===== src/rtl/booth_arbiter_pkg.sv =====
// Shared types and helpers for the booth multiplier arbiter: FSM state
// encoding, requester-ID width helper and the round-robin search function.
package booth_arbiter_pkg;

    localparam int MAX_REQ  = 16;
    localparam int MAX_ID_W = 4;

    typedef enum logic [1:0] {
        IDLE,
        START,
        WAIT,
        DONE
    } state_t;

    typedef struct packed {
        logic                valid;
        logic [MAX_ID_W-1:0] idx;
    } rr_result_t;

    // Width of a requester index; never narrower than one bit.
    function automatic int id_width(input int n);
        return (n <= 2) ? 1 : $clog2(n);
    endfunction

    // First set request at or after ptr, wrapping modulo n.
    function automatic rr_result_t rr_select(
        input logic [MAX_REQ-1:0]  req,
        input logic [MAX_ID_W-1:0] ptr,
        input int                  n
    );
        rr_result_t res;
        int         pos;
        res = '0;
        for (int i = 0; i < MAX_REQ; i++) begin
            pos = (int'(ptr) + i) % n;
            if (i < n && !res.valid && req[pos[MAX_ID_W-1:0]]) begin
                res.valid = 1'b1;
                res.idx   = pos[MAX_ID_W-1:0];
            end
        end
        return res;
    endfunction

endpackage


===== src/rtl/booth_mult_arbiter_rr_arbiter.sv =====
// Combinational round-robin select: lowest set request at or after ptr.
module rr_arbiter
    import booth_arbiter_pkg::*;
#(
    parameter int NUM_REQ = 4,
    parameter int ID_W    = 2
) (
    input  logic [NUM_REQ-1:0] req,
    input  logic [ID_W-1:0]    ptr,
    output logic [ID_W-1:0]    winner,
    output logic               valid
);

    logic [MAX_REQ-1:0]  req_ext;
    logic [MAX_ID_W-1:0] ptr_ext;
    rr_result_t          sel;

    genvar gi;
    generate
        for (gi = 0; gi < MAX_REQ; gi++) begin : g_req_ext
            if (gi < NUM_REQ) begin : g_used
                assign req_ext[gi] = req[gi];
            end else begin : g_pad
                assign req_ext[gi] = 1'b0;
            end
        end
    endgenerate

    assign ptr_ext = MAX_ID_W'(ptr);
    assign sel     = rr_select(req_ext, ptr_ext, NUM_REQ);
    assign valid   = sel.valid;
    assign winner  = ID_W'(sel.idx);

endmodule


===== src/rtl/radix4_booth_multiplier.sv =====
// Sequential signed radix-4 Booth multiplier. One Booth digit per cycle;
// ready drops after start and returns once the product register is valid.
module radix4_booth_multiplier #(
    parameter int WIDTH       = 8,
    parameter int CHECK_PARAM = 1
) (
    input  logic                 clk,
    input  logic                 rst_n,
    input  logic                 en,
    input  logic                 start,
    input  logic [WIDTH-1:0]     multiplier,
    input  logic [WIDTH-1:0]     multiplicand,
    output logic [2*WIDTH-1:0]   product,
    output logic                 ready
);

    // Odd widths are sign-extended by one bit so digits pair up evenly.
    localparam int WE    = WIDTH + (WIDTH % 2);
    localparam int NSTEP = WE / 2;
    localparam int AW    = 2 * WE;
    localparam int CW    = $clog2(NSTEP + 1);

    generate
        if (CHECK_PARAM != 0) begin : g_check
            if (WIDTH < 1) begin : g_bad_width
                $fatal(1, "radix4_booth_multiplier: WIDTH must be at least 1");
            end
        end
    endgenerate

    logic [AW-1:0]        acc_reg;
    logic [AW-1:0]        mcand_reg;
    logic [AW-1:0]        pp;
    logic [WE:0]          mplr_reg;
    logic [CW-1:0]        cnt_reg;
    logic                 ready_reg;
    logic [2*WIDTH-1:0]   product_reg;

    // Partial product selected by the current overlapping 3-bit Booth group.
    always_comb begin
        pp = '0;
        case (mplr_reg[2:0])
            3'b001, 3'b010: pp = mcand_reg;
            3'b011:         pp = mcand_reg << 1;
            3'b100:         pp = -(mcand_reg << 1);
            3'b101, 3'b110: pp = -mcand_reg;
            default:        pp = '0;
        endcase
    end

    // Load on start, accumulate one digit per cycle, then publish the product.
    always_ff @(posedge clk or negedge rst_n) begin
        if (!rst_n) begin
            acc_reg     <= '0;
            mcand_reg   <= '0;
            mplr_reg    <= '0;
            cnt_reg     <= '0;
            ready_reg   <= 1'b1;
            product_reg <= '0;
        end else if (en) begin
            if (start) begin
                acc_reg   <= '0;
                mcand_reg <= AW'($signed(multiplicand));
                mplr_reg  <= {WE'($signed(multiplier)), 1'b0};
                cnt_reg   <= CW'(NSTEP);
                ready_reg <= 1'b0;
            end else if (!ready_reg) begin
                if (cnt_reg != '0) begin
                    acc_reg   <= acc_reg + pp;
                    mcand_reg <= mcand_reg << 2;
                    mplr_reg  <= {{2{mplr_reg[WE]}}, mplr_reg[WE:2]};
                    cnt_reg   <= cnt_reg - CW'(1);
                end else begin
                    product_reg <= (2*WIDTH)'(acc_reg);
                    ready_reg   <= 1'b1;
                end
            end
        end
    end

    assign product = product_reg;
    assign ready   = ready_reg;

endmodule


===== src/rtl/booth_mult_arbiter.sv =====
// Round-robin sequencer sharing one Booth multiplier among NUM_REQ requesters.
// One operation in flight: grant, latch operands, start, wait, return tagged product.
module booth_mult_arbiter
    import booth_arbiter_pkg::*;
#(
    parameter  int WIDTH       = 8,
    parameter  int NUM_REQ     = 4,
    parameter  int CHECK_PARAM = 1,
    localparam int ID_W        = id_width(NUM_REQ)
) (
    input  logic                            clk,
    input  logic                            rst_n,
    input  logic                            en,
    input  logic [NUM_REQ-1:0]              req,
    input  logic [NUM_REQ-1:0][WIDTH-1:0]   operand_a,
    input  logic [NUM_REQ-1:0][WIDTH-1:0]   operand_b,
    output logic [NUM_REQ-1:0]              grant,
    output logic                            busy,
    output logic                            done,
    output logic [ID_W-1:0]                 done_id,
    output logic [2*WIDTH-1:0]              product
);

    generate
        if (CHECK_PARAM != 0) begin : g_check
            if (WIDTH < 1 || NUM_REQ < 2 || NUM_REQ > MAX_REQ) begin : g_bad_param
                $fatal(1, "booth_mult_arbiter: illegal WIDTH or NUM_REQ");
            end
        end
    endgenerate

    state_t               state_reg, state_next;
    logic [NUM_REQ-1:0]   grant_reg, grant_next;
    logic [ID_W-1:0]      id_reg, id_next;
    logic [ID_W-1:0]      rr_ptr_reg, rr_ptr_next;
    logic [2*WIDTH-1:0]   product_reg, product_next;
    logic [WIDTH-1:0]     op_a_reg, op_a_next;
    logic [WIDTH-1:0]     op_b_reg, op_b_next;
    logic                 wait_first_reg, wait_first_next;

    logic [ID_W-1:0]      arb_winner;
    logic                 arb_valid;
    logic                 mult_start;
    logic                 mult_ready;
    logic [2*WIDTH-1:0]   mult_product;

    rr_arbiter #(
        .NUM_REQ (NUM_REQ),
        .ID_W    (ID_W)
    ) u_rr_arbiter (
        .req    (req),
        .ptr    (rr_ptr_reg),
        .winner (arb_winner),
        .valid  (arb_valid)
    );

    radix4_booth_multiplier #(
        .WIDTH       (WIDTH),
        .CHECK_PARAM (CHECK_PARAM)
    ) u_mult (
        .clk          (clk),
        .rst_n        (rst_n),
        .en           (en),
        .start        (mult_start),
        .multiplier   (op_a_reg),
        .multiplicand (op_b_reg),
        .product      (mult_product),
        .ready        (mult_ready)
    );

    assign mult_start = (state_reg == START);

    // Next-state and datapath updates; everything holds while en is low.
    always_comb begin
        state_next      = state_reg;
        grant_next      = grant_reg;
        id_next         = id_reg;
        rr_ptr_next     = rr_ptr_reg;
        product_next    = product_reg;
        op_a_next       = op_a_reg;
        op_b_next       = op_b_reg;
        wait_first_next = wait_first_reg;
        if (en) begin
            case (state_reg)
                IDLE: begin
                    if (arb_valid) begin
                        op_a_next   = operand_a[arb_winner];
                        op_b_next   = operand_b[arb_winner];
                        grant_next  = {{(NUM_REQ-1){1'b0}}, 1'b1} << arb_winner;
                        id_next     = arb_winner;
                        rr_ptr_next = (arb_winner == ID_W'(NUM_REQ-1)) ? '0
                                                                        : arb_winner + ID_W'(1);
                        state_next  = START;
                    end
                end
                START: begin
                    wait_first_next = 1'b1;
                    state_next      = WAIT;
                end
                WAIT: begin
                    // ready may still be stale on the first WAIT cycle.
                    wait_first_next = 1'b0;
                    if (!wait_first_reg && mult_ready) begin
                        product_next = mult_product;
                        state_next   = DONE;
                    end
                end
                DONE: begin
                    grant_next = '0;
                    state_next = IDLE;
                end
                default: state_next = IDLE;
            endcase
        end
    end

    // State and datapath registers with asynchronous reset.
    always_ff @(posedge clk or negedge rst_n) begin
        if (!rst_n) begin
            state_reg      <= IDLE;
            grant_reg      <= '0;
            id_reg         <= '0;
            rr_ptr_reg     <= '0;
            product_reg    <= '0;
            op_a_reg       <= '0;
            op_b_reg       <= '0;
            wait_first_reg <= 1'b0;
        end else begin
            state_reg      <= state_next;
            grant_reg      <= grant_next;
            id_reg         <= id_next;
            rr_ptr_reg     <= rr_ptr_next;
            product_reg    <= product_next;
            op_a_reg       <= op_a_next;
            op_b_reg       <= op_b_next;
            wait_first_reg <= wait_first_next;
        end
    end

    assign grant   = grant_reg;
    assign busy    = (state_reg != IDLE);
    assign done    = (state_reg == DONE);
    assign done_id = id_reg;
    assign product = product_reg;

endmodule

===== config.mk =====
export PLATFORM = asap7
export DESIGN_NAME = booth_mult_arbiter
export DESIGN_NICKNAME = d
export VERILOG_FILES = /design/src/rtl/booth_arbiter_pkg.sv /design/src/rtl/booth_mult_arbiter_rr_arbiter.sv /design/src/rtl/radix4_booth_multiplier.sv /design/src/rtl/booth_mult_arbiter.sv
export SDC_FILE = /design/constraint.sdc
export NUM_CORES = 1
export LEC_CHECK = 0
export ABC_AREA = 1
export ABC_CLOCK_PERIOD_IN_PS = 470
export BUFFER_PORTS_ARGS = -buffer_cell BUFx2_ASAP7_75t_R
export CAP_MARGIN = 20
export CELL_PAD_IN_SITES_DETAIL_PLACEMENT = 1
export CELL_PAD_IN_SITES_GLOBAL_PLACEMENT = 1
export CORE_MARGIN = 1
export CORE_UTILIZATION = 35
export CORNER = BC
export DETAILED_ROUTE_END_ITERATION = 16
export GPL_TIMING_DRIVEN = 0
export PLACE_DENSITY_LB_ADDON = 0.3
export REMOVE_ABC_BUFFERS = 1
export SLEW_MARGIN = 10
export SYNTH_ARGS = -nofsm -noshare
export SYNTH_HDL_FRONTEND = slang
export SYNTH_HIERARCHICAL = 1
export SYNTH_MINIMUM_KEEP_SIZE = 0
export SYNTH_SLANG_ARGS = --single-unit
export TNS_END_PERCENT = 20

===== constraint.sdc =====
# times in ps, capacitances in fF
create_clock -name clk -period 470 [get_ports clk]
set_input_delay 23.5 -clock clk [delete_from_list [all_inputs] [get_ports clk]]
set_output_delay 23.5 -clock clk [all_outputs]
set_load 2 [all_outputs]

==> key figures, run 1 <==
Synth
  • Register bit count reported by yosys: 104
  • Syn Std Cell Area: between 100 and 150 um2
  • Sequential cell area fraction in the yosys report: 0.321
  • Cells after synthesis: ~970
  • Syn Area/Cell: 0.126 um2
  • Cell variety after synth: 37
  • Ys async rst share: 1.00
  • Warnings from Yosys: 34
  • Post-synth top flop: DFFASRHQNx1

STA
  • Worst hold slack: 5.23 ps
  • Relative slew margins: 0.314
  • Period utilization: 0.928
  • Final hold viol count: 0
  • # setup viols final: 0
  • Fmax: 2290 MHz
  • Tmin final: 436 ps
  • Max Clock Skew: 4.60 ps
  • Worst Tran Pin Value: 220 ps
  • Slew Viols, Final: 0
  • RSZ-0062 raised after global routing: no

Detailed routing
  • # DRC: 0
  • Routed WL: between 2000 and 2500 um
  • Routed length per instance: 1.74 um
  • ANT nets after route: 0
  • Iter 0 DRT Violations: 88
  • Vias per cell: ~6.2
  • Vias after detailed routing: a little over 8,000
  • Pre-Repair DR Iteration Count: 3

Pwr
  • Leak: ~76 nW
  • VDD IR max: 0.00610 V
  • Overall Power: 0.00300 W
  • Pwr dens: 21,100 nW/um2

Layout
  • Nets: roughly 1,300
  • # diodes: 0
  • Fraction of layout cells with a size suffix above 1: 0.250
  • Post-route cell area: about 140 um2
  • Area grow syn2layout: 15.7%

Clock network
  • CTS tree: built
  • Maximum clock path buffer count: 2
  • CTS clk-pin slew, worst paths: 24 ps
  • CTS root buf: BUFx4
  • Htree depth: 3
  • Postcts setup bufs: 0
  • TritonCTS Buffers: 9
  • Worst skew pair latency: 53 ps
  • Clock sinks: ~100

Setup path
  • R2r worst-path depth: 9
  • Worst reg2reg path startpoint: state_reg[1]
  • Worst R2R End: u_mult/mcand_reg[15]
  • Max Fanout on Critical Path: 30
  • Arrival @ worst endpoint: 474 ps
  • Critical path launch point type: flip-flop
  • Crit. End Element: flip-flop
  • Reg2Reg Setup Slack: 34 ps
  • Worst Setup Path Type: flip-flop to flip-flop
  • CP required: roughly 500 ps

Die
  • DIE WIDTH: 20.7 um
  • Initial Util: 0.353
  • Placement row count: about 70
  • CORE AREA: roughly 350 um2
  • # IOs: 95
  • Die area: 430 um2
  • DIE HEIGHT: 20.7 um

Placement
  • Hpwl dp: roughly 1800 um
  • Placed Area: 136 um2
  • Final weighted congestion in routability-driven placement: around 0.52
  • Port Buffer Count: 94

Global route
  • Gr usage total: 0.0685
  • Global-route wire length before repair: between 3000 and 4000 um
  • Remaining Overflow, GRT: 0
  • Vias in the first global route: 8,230
  • Pin count of the biggest net entering global routing: between 40 and 50

Min path
  • Cell count of the worst hold path: 6
  • Hold Crit Start: operand_a[6]
  • Worst hold path type: primary input to flip-flop
  • Endpoint, Worst Hold: op_a_reg[6]

Outcome
  • Status: complete, no violations

Flow run
  • Max-Cap Viols: 0
[worst max-delay path: stages, from the launching register on]
cell and delay, ps:
DFFASRHQNx1 64, INVx1 25, NOR2x1 66, AND2x2 46, NOR2x1 67, INVx1 51, BUFx10 34, BUFx12 25
NOR2x1 10, AO21x1 12
[stage by stage]
stage | utilization | setup slack, ps | std cells | TNS, ps
CTS | 0.407 | 7.57 | 1334 | 0
finish | 0.409 | 33.9 | 1336 | 0
floorplan | - | -63.8 | 1025 | -965
global route | 0.409 | 12.0 | 1336 | 0
detailed placement | 0.392 | -19.1 | 1268 | -152
global placement | 0.384 | -137 | 1257 | -2366
[synth_stat cells (all sizes together), types with 3 or more instances]
cell type / count / area [um2]
DFFASRHQN: 104 / 39.4
NOR3: 27 / 4.33
OAI21: 68 / 7.93
AND2: 26 / 2.27
XNOR2: 4 / 0.656
NAND2: 176 / 16.4
NOR2: 135 / 12.6
BUF: 51 / 4.72
INV: 133 / 5.95
AND3: 11 / 0.962
AOI22: 3 / 0.437
NAND3: 15 / 2.41
OAI22: 9 / 1.31
XOR2: 26 / 4.17
AOI21: 65 / 7.58
OR2: 3 / 0.262
OA21: 30 / 3.06
AO32: 6 / 0.700
AO22: 6 / 0.787
AO21: 68 / 5.95
[cells in the final DEF (no fill, tap or decap), drive strengths merged]
| master | synthesis | routed |
|---|---|---|
| XOR2 | 26 | 26 |
| MAJ | 1 | 1 |
| FA | 2 | 2 |
| NAND2 | 176 | 176 |
| DFFASRHQN | 104 | 104 |
| OA21 | 30 | 30 |
| AOI22 | 3 | 3 |
| OAI22 | 9 | 9 |
| AO22 | 6 | 6 |
| AND2 | 26 | 26 |
| TIEHI | 2 | 104 |
| BUF | 51 | 168 |
| NOR3 | 27 | 27 |
| AO221 | 1 | 1 |
| AO32 | 6 | 6 |
| AOI21 | 65 | 65 |
| NOR2 | 135 | 135 |
| OAI21 | 68 | 68 |
| NAND3 | 15 | 15 |
| OR4 | 1 | 1 |
| AND3 | 11 | 11 |
| INV | 133 | 138 |
| OR2 | 3 | 3 |
| XNOR2 | 4 | 4 |
| AO21 | 68 | 68 |
| AOI211 | 1 | 1 |
[routing by layer]
| metal | routed length, um | GRT usage | vias up |
|---|---|---|---|
| M7 | 0 | 0 | - |
| M6 | 0 | 0 | 0 |
| M5 | 40 | 0.0155 | 0 |
| M4 | 172 | 0.0268 | 36 |
| M3 | 1140 | 0.136 | 232 |
| M2 | 978 | 0.156 | 4571 |
| M1 | - | - | 3413 |
[power breakdown]
part / total, W / internal, W / switching [W] / leakage (nW)
logic: 0.00220 / 0.000905 / 0.00129 / 63.3
clock network: 0.000180 / 0.0000662 / 0.000114 / 1.17
registers: 0.000625 / 0.000494 / 0.000130 / 11.4
total: 0.00300 / 0.00147 / 0.00154 / 75.8
[area by class of cell]
class                      count  area (um2)
tie                          104        4.55
clock inverter                 5       0.379
sequential                   104        39.4
fill                        2219         206
timing repair buffer         158        13.9
multi-input combinational    684        72.9
inverter                     133        5.96
clock buffer                  10        1.15
tap                          138        4.02
[kinds of logic (layout without fill, tap and decap cells)]
logic type                 count (synthesis)  after routing  share of synthesized area
and+or+nand+nor                          394            394                      0.320
AOI/OAI and AO/OA                        257            257                      0.228
buffers and inverters                    184            306                     0.0868
DFF                                      104            104                      0.321
xor gates and xnor gates                  30             30                     0.0392
adders and majority gates                  3              3                    0.00439
other                                      2            104                   0.000711
[how the worst max path moves through the flow]
stage	startpoint	endpoint	slack (ps)
floorplan	rr_ptr_reg[0]	rr_ptr_reg[1]	-64
global placement	rr_ptr_reg[0]	done_id[0]	-137
detailed placement	rr_ptr_reg[0]	done_id[1]	-19
CTS	rr_ptr_reg[0]	op_b_reg[0]	8
global route	state_reg[1]	u_mult/mcand_reg[15]	12
finish	state_reg[1]	u_mult/mcand_reg[15]	34
[what timing repair did]
item | in CTS | in global routing
endpoints found under the setup margin | 19 | 11
pin swaps | 0 | 0
resized for setup | 1 | 1
hold buffers | 51 | 0
endpoints found under the hold margin | 45 | 0
Note: power is estimated with default switching activity, not from simulation.
==> inputs of run 2 (changes only) <==
--- a/config.mk
+++ b/config.mk
@@ -11,6 +11,7 @@
 export CAP_MARGIN = 20
 export CELL_PAD_IN_SITES_DETAIL_PLACEMENT = 1
 export CELL_PAD_IN_SITES_GLOBAL_PLACEMENT = 1
+export CORE_ASPECT_RATIO = 0.5
 export CORE_MARGIN = 1
 export CORE_UTILIZATION = 35
 export CORNER = BC
==> constraint.sdc (replaced) <==
# times in ps, capacitances in fF
create_clock -name clk -period 470 [get_ports clk]
set_input_delay 70.5 -clock clk [delete_from_list [all_inputs] [get_ports clk]]
set_output_delay 70.5 -clock clk [all_outputs]
set_load 2 [all_outputs]
==> run 2 against run 1 <==
Power decreased by 0.34%. Largest power group unchanged. Global-route usage is essentially flat. Clock power increased by 37%. Final area down 2.4%. Non-clock buffer count fell by 52. Routed wire length grew 1.1%. Critical path type unchanged. Utilization fell by 0.37 points. Critical path depth rose by 3.
==> key figures, run 2 (synthesized netlist as in run 1, its figures left out) <==
Outcome
  • Status: complete, no violations (unchanged)

Detailed routing
  • ANT nets after route: 0 (unchanged)
  • Routed length per instance: 1.85 um (was 1.74 um)
  • Routed WL: 2350 um (was 2330 um)
  • # DRC: 0 (unchanged)
  • Iter 0 DRT Violations: 103 (was 88)
  • Vias per cell: 6.49 (was 6.18)
  • Pre-Repair DR Iteration Count: 3 (unchanged)
  • Vias after detailed routing: 8,228 (was 8,252)

Layout
  • # diodes: 0 (unchanged)
  • Post-route insts no fill: 1,268 (was 1,336)
  • Nets: 1,215 (was 1,267)
  • Area of the multi-input gates: 72.8 um2 (was 72.9 um2)
  • Fraction of layout cells with a size suffix above 1: 0.216 (was 0.250)
  • Register Area: 39.4 um2 (unchanged)
  • Fillers: 2,198 (was 2,219)
  • Area grow syn2layout: 12.9% (was 15.7%)
  • Most frequent cells in the layout: 158 x NAND2x1, 127 x INVx1, 122 x NOR2x1, 104 x DFFASRHQNx1, 104 x TIEHIx1 (was 158 x NAND2x1, 144 x BUFx2, 127 x INVx1, 122 x NOR2x1)
  • Most common cell after layout, fill and taps aside: NAND2x1 (unchanged)

Pwr
  • Overall Power: 0.00299 W (was 0.00300 W)
  • Combinational share of power: 0.707 (was 0.732)
  • Int Power: 0.00145 W (was 0.00147 W)
  • Leak: 73.3 nW (was 75.8 nW)
  • Clk network pwr share: 0.082 (was 0.060)
  • Pwr dens: 21,500 nW/um2 (was 21,100 nW/um2)
  • Sequential power share: 0.210 (was 0.208)
  • Switch share: 0.516 (was 0.512)
  • VDD IR max: 0.00637 V (was 0.00610 V)
  • Sw Pwr: 0.00154 W (about the same)

STA
  • Slew Viols, Final: 0 (unchanged)
  • Fmax: 2270 MHz (was 2290 MHz)
  • Relative slew margins: 0.325 (was 0.314)
  • Period utilization: 0.936 (was 0.928)
  • Tmin final: 440 ps (was 436 ps)
  • Max Clock Skew: 2.97 ps (was 4.60 ps)
  • Worst Tran Pin Value: 216 ps (was 220 ps)
  • Final hold viol count: 0 (unchanged)
  • RSZ-0062 raised after global routing: no (unchanged)
  • # setup viols final: 0 (unchanged)

Clock network
  • CTS root buf: BUFx8 (was BUFx4)
  • Worst skew pair latency: 44 ps (was 53 ps)
  • CTS clk-pin slew, worst paths: 16 ps (was 24 ps)
  • Clock sinks: 104 (unchanged)
  • TritonCTS Buffers: 9 (unchanged)
  • CTS tree: built (unchanged)
  • Htree depth: 3 (unchanged)
  • Maximum clock path buffer count: 2 (unchanged)

Min path
  • Worst hold path type: primary input to async pin (was primary input to flip-flop)

Setup path
  • Worst reg2reg path startpoint: rr_ptr_reg[0] (was state_reg[1])
  • Critical Path End: op_b_reg[2] (was u_mult/mcand_reg[15])
  • Most used cell, CP: NAND2x1 (was NOR2x1)
  • Worst setup startpoint: rr_ptr_reg[0] (was state_reg[1])
  • Reg2Reg Setup Slack: 30 ps (was 34 ps)
  • Max stage delay cell, worst path: NAND3x1 (was NOR2x1)
  • Critical path launch point type: flip-flop (unchanged)
  • Worst Setup Path Type: flip-flop to flip-flop (unchanged)
  • Crit. End Element: flip-flop (unchanged)
  • Arrival @ worst endpoint: 470 ps (was 474 ps)
  • CP required: 500 ps (was 508 ps)
  • Worst R2R End: op_b_reg[2] (was u_mult/mcand_reg[15])
  • Slowest stage delay, CP: 91 ps (was 67 ps)
  • Critical Path, Cell by Cell: INVx1 -> INVx3 -> NAND2x1 -> NAND2x2 -> NOR2x2 -> AOI21x1 -> NAND2x1 -> NAND3x1 -> INVx2 -> AOI21x1 -> OAI21x1 -> NAND2x1 (was INVx1 -> NOR2x1 -> AND2x2 -> NOR2x1 -> INVx1 -> BUFx10 -> BUFx12 -> NOR2x1 -> AO21x1)
  • Max Fanout on Critical Path: 21 (was 30)
  • R2r worst-path depth: 12 (was 9)

Global route
  • Gr usage total: 0.0686 (was 0.0685)
  • Pin count of the biggest net entering global routing: 49 (was 42)
  • Vias in the first global route: 8,152 (was 8,230)
  • Global-route wire length before repair: 3920 um (was 3900 um)
  • Remaining Overflow, GRT: 0 (unchanged)

Flow run
  • Max-Cap Viols: 0 (unchanged)

Placement
  • Post-Place Cells: 1,250 (was 1,268)
  • Port Buffer Count: 94 (unchanged)
  • Hpwl dp: 1880 um (was 1790 um)
  • Final weighted congestion in routability-driven placement: 0.534 (was 0.524)

Die
  • CORE AREA: 343 um2 (was 348 um2)
  • Initial Util: 0.359 (was 0.353)
  • DIE WIDTH: 28.5 um (was 20.7 um)
  • Die area: 435 um2 (was 430 um2)
  • # IOs: 95 (unchanged)
  • Placement row count: 48 (was 69)
  • DIE HEIGHT: 15.3 um (was 20.7 um)
[run 2: cell count changes in the layout (fill, tap and decap cells not counted), moves of 2 or more]
cell,delta
BUFx8,+11
BUFx12,-2
BUFx4,-9
INVx5,+2
CKINVDCx6p67,+2
BUFx6f,+2
INVx3,-4
BUFx2,-51
[run 2: cell type report]
cell class,instances,share of cell area
multi-input combinational,684,0.524
timing repair buffer,106,0.0700
inverter,133,0.0429
sequential,104,0.284
tap,121,0.0254
tie,104,0.0327
clock inverter,5,0.00714
clock buffer,11,0.0139
[run 2: through the flow]
stage          TNS [ps]  setup WS, ps  cell area (um2)   util  hold slack (ps)
2_1_floorplan      -965         -63.8              123      -             36.9
3_3_place_gp      -2134          -122              133  0.388             38.2
3_5_place_dp       -146         -14.0              136  0.395             38.7
4_1_cts               0          2.93              139  0.404             18.9
5_1_grt               0          9.48              139  0.405             18.9
6_report              0          29.9              139  0.405             20.6
[run 2: per-layer routing]
metal / up-vias / GRT usage / wire [um]
M5: 0 / 0.0159 / 69
M3: 240 / 0.138 / 1160
M1: 3311 / - / -
M2: 4606 / 0.157 / 1010
M6: 0 / 0 / 0
M7: - / 0 / 0
M4: 71 / 0.0223 / 120
[run 2: power groups by stage]
stage / logic, W / registers [W] / clock network (W)
CTS: 0.00213 / 0.000631 / 0.000251
detailed placement: 0.00213 / 0.000639 / 0
global route: 0.00223 / 0.000640 / 0.000260
finish: 0.00212 / 0.000630 / 0.000246
floorplan: 0.00182 / 0.000621 / 0
global placement: 0.00207 / 0.000637 / 0
[run 2: worst max-delay path, delay by kind of cell, from the launching register on]
kind,cells,cell delay (ps)
buffers and inverters,3,155
and+or+nand+nor,6,158
DFF,1,47
AOI/OAI and AO/OA,3,50
[run 2: timing repair]
action,4_1_cts,5_1_grt
endpoints found under the setup margin,19,0
hold buffers,0,0
gates resized for setup,1,0
setup buffers,0,0
[run 2: worst min path at each step]
stage | from | to | slack [ps] | cells past startpoint
floorplan | u_mult/cnt_reg[2] | u_mult/cnt_reg[2] | 37 | 1
global placement | rr_ptr_reg[0] | rr_ptr_reg[0] | 38 | 1
detailed placement | u_mult/cnt_reg[2] | u_mult/cnt_reg[2] | 39 | 1
CTS | rst_n | u_mult/mplr_reg[6] | 19 | 1
global route | rst_n | op_a_reg[4] | 19 | 1
finish | rst_n | op_a_reg[4] | 21 | 1
==> inputs of run 3 (changes only) <==
--- a/config.mk
+++ b/config.mk
@@ -17,7 +17,7 @@
 export CORNER = BC
 export DETAILED_ROUTE_END_ITERATION = 16
 export GPL_TIMING_DRIVEN = 0
-export PLACE_DENSITY_LB_ADDON = 0.3
+export PLACE_DENSITY_LB_ADDON = 0.1
 export REMOVE_ABC_BUFFERS = 1
 export SLEW_MARGIN = 10
 export SYNTH_ARGS = -nofsm -noshare
==> run 3 against run 2 <==
Via count shrank 1.3%. Sequential share of layout area is essentially flat. Worst setup slack lost 0.58 ps. Combinational power is essentially flat. Fmax shrank 0.13%. Power shrank 0.52%. Hold slack gained 0.79 ps. First-iteration DRC count shrank 22%. Register-to-register slack is essentially flat. Die area is the same. Critical path type unchanged. Largest cell class unchanged.
==> key figures, run 3 (synthesized netlist as in run 1, its figures left out) <==
Detailed routing
  • ANT nets after route: 0 (unchanged)
  • Wire length on M3: 1210 um (was 1160 um)
  • Pre-Repair DR Iteration Count: 2 (was 3)
  • # DRC: 0 (unchanged)
  • Vias after detailed routing: 8,121 (was 8,228)
  • Routed WL: 2470 um (was 2350 um)
  • Vias per cell: 6.41 (was 6.49)
  • Iter 0 DRT Violations: 80 (was 103)
  • Routed length per instance: 1.95 um (was 1.85 um)
  • M4 WL: 105 um (was 120 um)
  • Wire length on M2: 1070 um (was 1010 um)

Layout
  • Fraction of layout cells with a size suffix above 1: 0.217 (was 0.216)
  • Post-route cell area: 139 um2 (about the same)
  • Area grow syn2layout: 13.0% (was 12.9%)
  • Most common cell after layout, fill and taps aside: NAND2x1 (unchanged)
  • Most frequent cells in the layout: 158 x NAND2x1, 126 x INVx1, 122 x NOR2x1, 104 x DFFASRHQNx1, 104 x TIEHIx1 (was 158 x NAND2x1, 127 x INVx1, 122 x NOR2x1, 104 x DFFASRHQNx1, 104 x TIEHIx1)
  • # diodes: 0 (unchanged)
  • Nets: 1,213 (was 1,215)

Clock network
  • Htree depth: 3 (unchanged)
  • Postcts setup bufs: 0 (unchanged)
  • TritonCTS Buffers: 9 (unchanged)
  • CTS root buf: BUFx8 (unchanged)
  • CTS Hold Buffers Added: 0 (unchanged)
  • Worst skew pair latency: 47 ps (was 44 ps)
  • Maximum clock path buffer count: 2 (unchanged)
  • CTS clk-pin slew, worst paths: 17 ps (was 16 ps)
  • Post-CTS sizing: 2 (was 1)
  • Clock sinks: 104 (unchanged)
  • CTS tree: built (unchanged)

Die
  • DIE HEIGHT: 15.3 um (unchanged)
  • Placement row count: 48 (unchanged)
  • Initial Util: 0.359 (unchanged)
  • DIE WIDTH: 28.5 um (unchanged)
  • # IOs: 95 (unchanged)
  • Die area: 435 um2 (unchanged)
  • CORE AREA: 343 um2 (unchanged)

STA
  • Tmin final: 441 ps (was 440 ps)
  • Fmax: 2270 MHz (about the same)
  • Setup ws final: 29.3 ps (was 29.9 ps)
  • Relative slew margins: 0.264 (was 0.325)
  • Max Clock Skew: 4.80 ps (was 2.97 ps)
  • RSZ-0062 raised after global routing: no (unchanged)
  • Final hold viol count: 0 (unchanged)
  • Slew Viols, Final: 0 (unchanged)
  • Period utilization: 0.938 (was 0.936)
  • # setup viols final: 0 (unchanged)
  • Worst Tran Pin Value: 236 ps (was 216 ps)

Placement
  • Hpwl dp: 1950 um (was 1880 um)
  • Pre-CTS setup slack: -29.8 ps (was -14.0 ps)
  • Placed Area: 136 um2 (about the same)
  • Final weighted congestion in routability-driven placement: 0.541 (was 0.534)
  • Port Buffer Count: 94 (unchanged)

Global route
  • Gr usage total: 0.0725 (was 0.0686)
  • Vias in the first global route: 8,351 (was 8,152)
  • Global-route wire length before repair: 4100 um (was 3920 um)
  • Remaining Overflow, GRT: 0 (unchanged)
  • Pin count of the biggest net entering global routing: 48 (was 49)

Setup path
  • Critical path launch point type: flip-flop (unchanged)
  • Max Fanout on Critical Path: 29 (was 21)
  • CP required: 504 ps (was 500 ps)
  • Critical Path, Cell by Cell: INVx1 -> INVx3 -> NAND2x1 -> AOI21x1 -> NOR2x1 -> NAND2x1 -> NOR2x1 -> AOI21x1 -> BUFx12 -> INVx2 -> NOR2x1 -> NAND2x1 -> NAND3x1 (was INVx1 -> INVx3 -> NAND2x1 -> NAND2x2 -> NOR2x2 -> AOI21x1 -> NAND2x1 -> NAND3x1 -> INVx2 -> AOI21x1 -> OAI21x1 -> NAND2x1)
  • Worst Setup Path Type: flip-flop to flip-flop (unchanged)
  • Slowest stage delay, CP: 53 ps (was 91 ps)
  • Arrival @ worst endpoint: 475 ps (was 470 ps)
  • Max stage delay cell, worst path: INVx1 (was NAND3x1)
  • Crit. End Element: flip-flop (unchanged)

Min path
  • Worst hold path type: primary input to async pin (unchanged)

Pwr
  • VDD IR max: 0.00528 V (was 0.00637 V)
  • Pwr dens: 21,400 nW/um2 (was 21,500 nW/um2)
  • Leak: 73.3 nW (about the same)

Flow run
  • Max-Cap Viols: 0 (unchanged)

Outcome
  • Status: complete, no violations (unchanged)
==> run 3: stage by stage <==
step / std cells / power [W] / TNS, ps / hold slack (ps) / util
3_3_place_gp: 1240 / 0.00272 / -2533 / 38.0 / 0.388
3_5_place_dp: 1250 / 0.00278 / -362 / 38.5 / 0.396
2_1_floorplan: 1025 / 0.00244 / -965 / 36.9 / -
5_1_grt: 1266 / 0.00312 / 0 / 18.0 / 0.405
6_report: 1266 / 0.00298 / 0 / 21.4 / 0.405
4_1_cts: 1266 / 0.00302 / 0 / 20.8 / 0.405
==> run 3: power breakdown <==
part | total (W) | leakage, nW | switching [W] | internal, W
Combinational | 0.00210 | 59.7 | 0.00128 | 0.000814
Sequential | 0.000628 | 11.4 | 0.000132 | 0.000496
Clock | 0.000252 | 2.17 | 0.000138 | 0.000114
==> run 3: worst max-delay path, delay by kind of cell, from the launching register on <==
kind	cells	cell delay (ps)
buffers and inverters	4	164
flip-flops	1	47
AO/OA/AOI/OAI	2	67
AND/OR/NAND/NOR	7	127
==> run 3: layout make-up <==
type                    count  area [um2]
flip-flops and latches    104        39.4
clock inverters             6        1.34
fillers                  2200         204
multi-input cells         684        72.9
well taps                 121        3.53
repair buffers            104        9.46
clock buffers              10        1.81
tie cells                 104        4.55
inverters                 133        5.98
==> run 3: metal layers <==
layer / track usage / share of wire / vias up
M7: 0 / 0 / -
M6: 0 / 0 / 0
M5: 0.0199 / 0.034 / 0
M4: 0.0206 / 0.043 / 78
M3: 0.148 / 0.49 / 207
M2: 0.164 / 0.43 / 4529
M1: - / - / 3307
==> run 3: final timing paths <==
path                                from             to  slack, ps  cells past startpoint
setup reg to reg           rr_ptr_reg[0]  rr_ptr_reg[1]         29                     13
hold reg to reg            rr_ptr_reg[0]  rr_ptr_reg[0]         39                      1
hold / removal                     rst_n    op_a_reg[4]         21                      1
setup / recovery           rr_ptr_reg[0]  rr_ptr_reg[1]         29                     13
max in group asynchronous          rst_n    product[12]        342                      3
min in group clk           operand_b[11]    op_b_reg[3]         36                      3
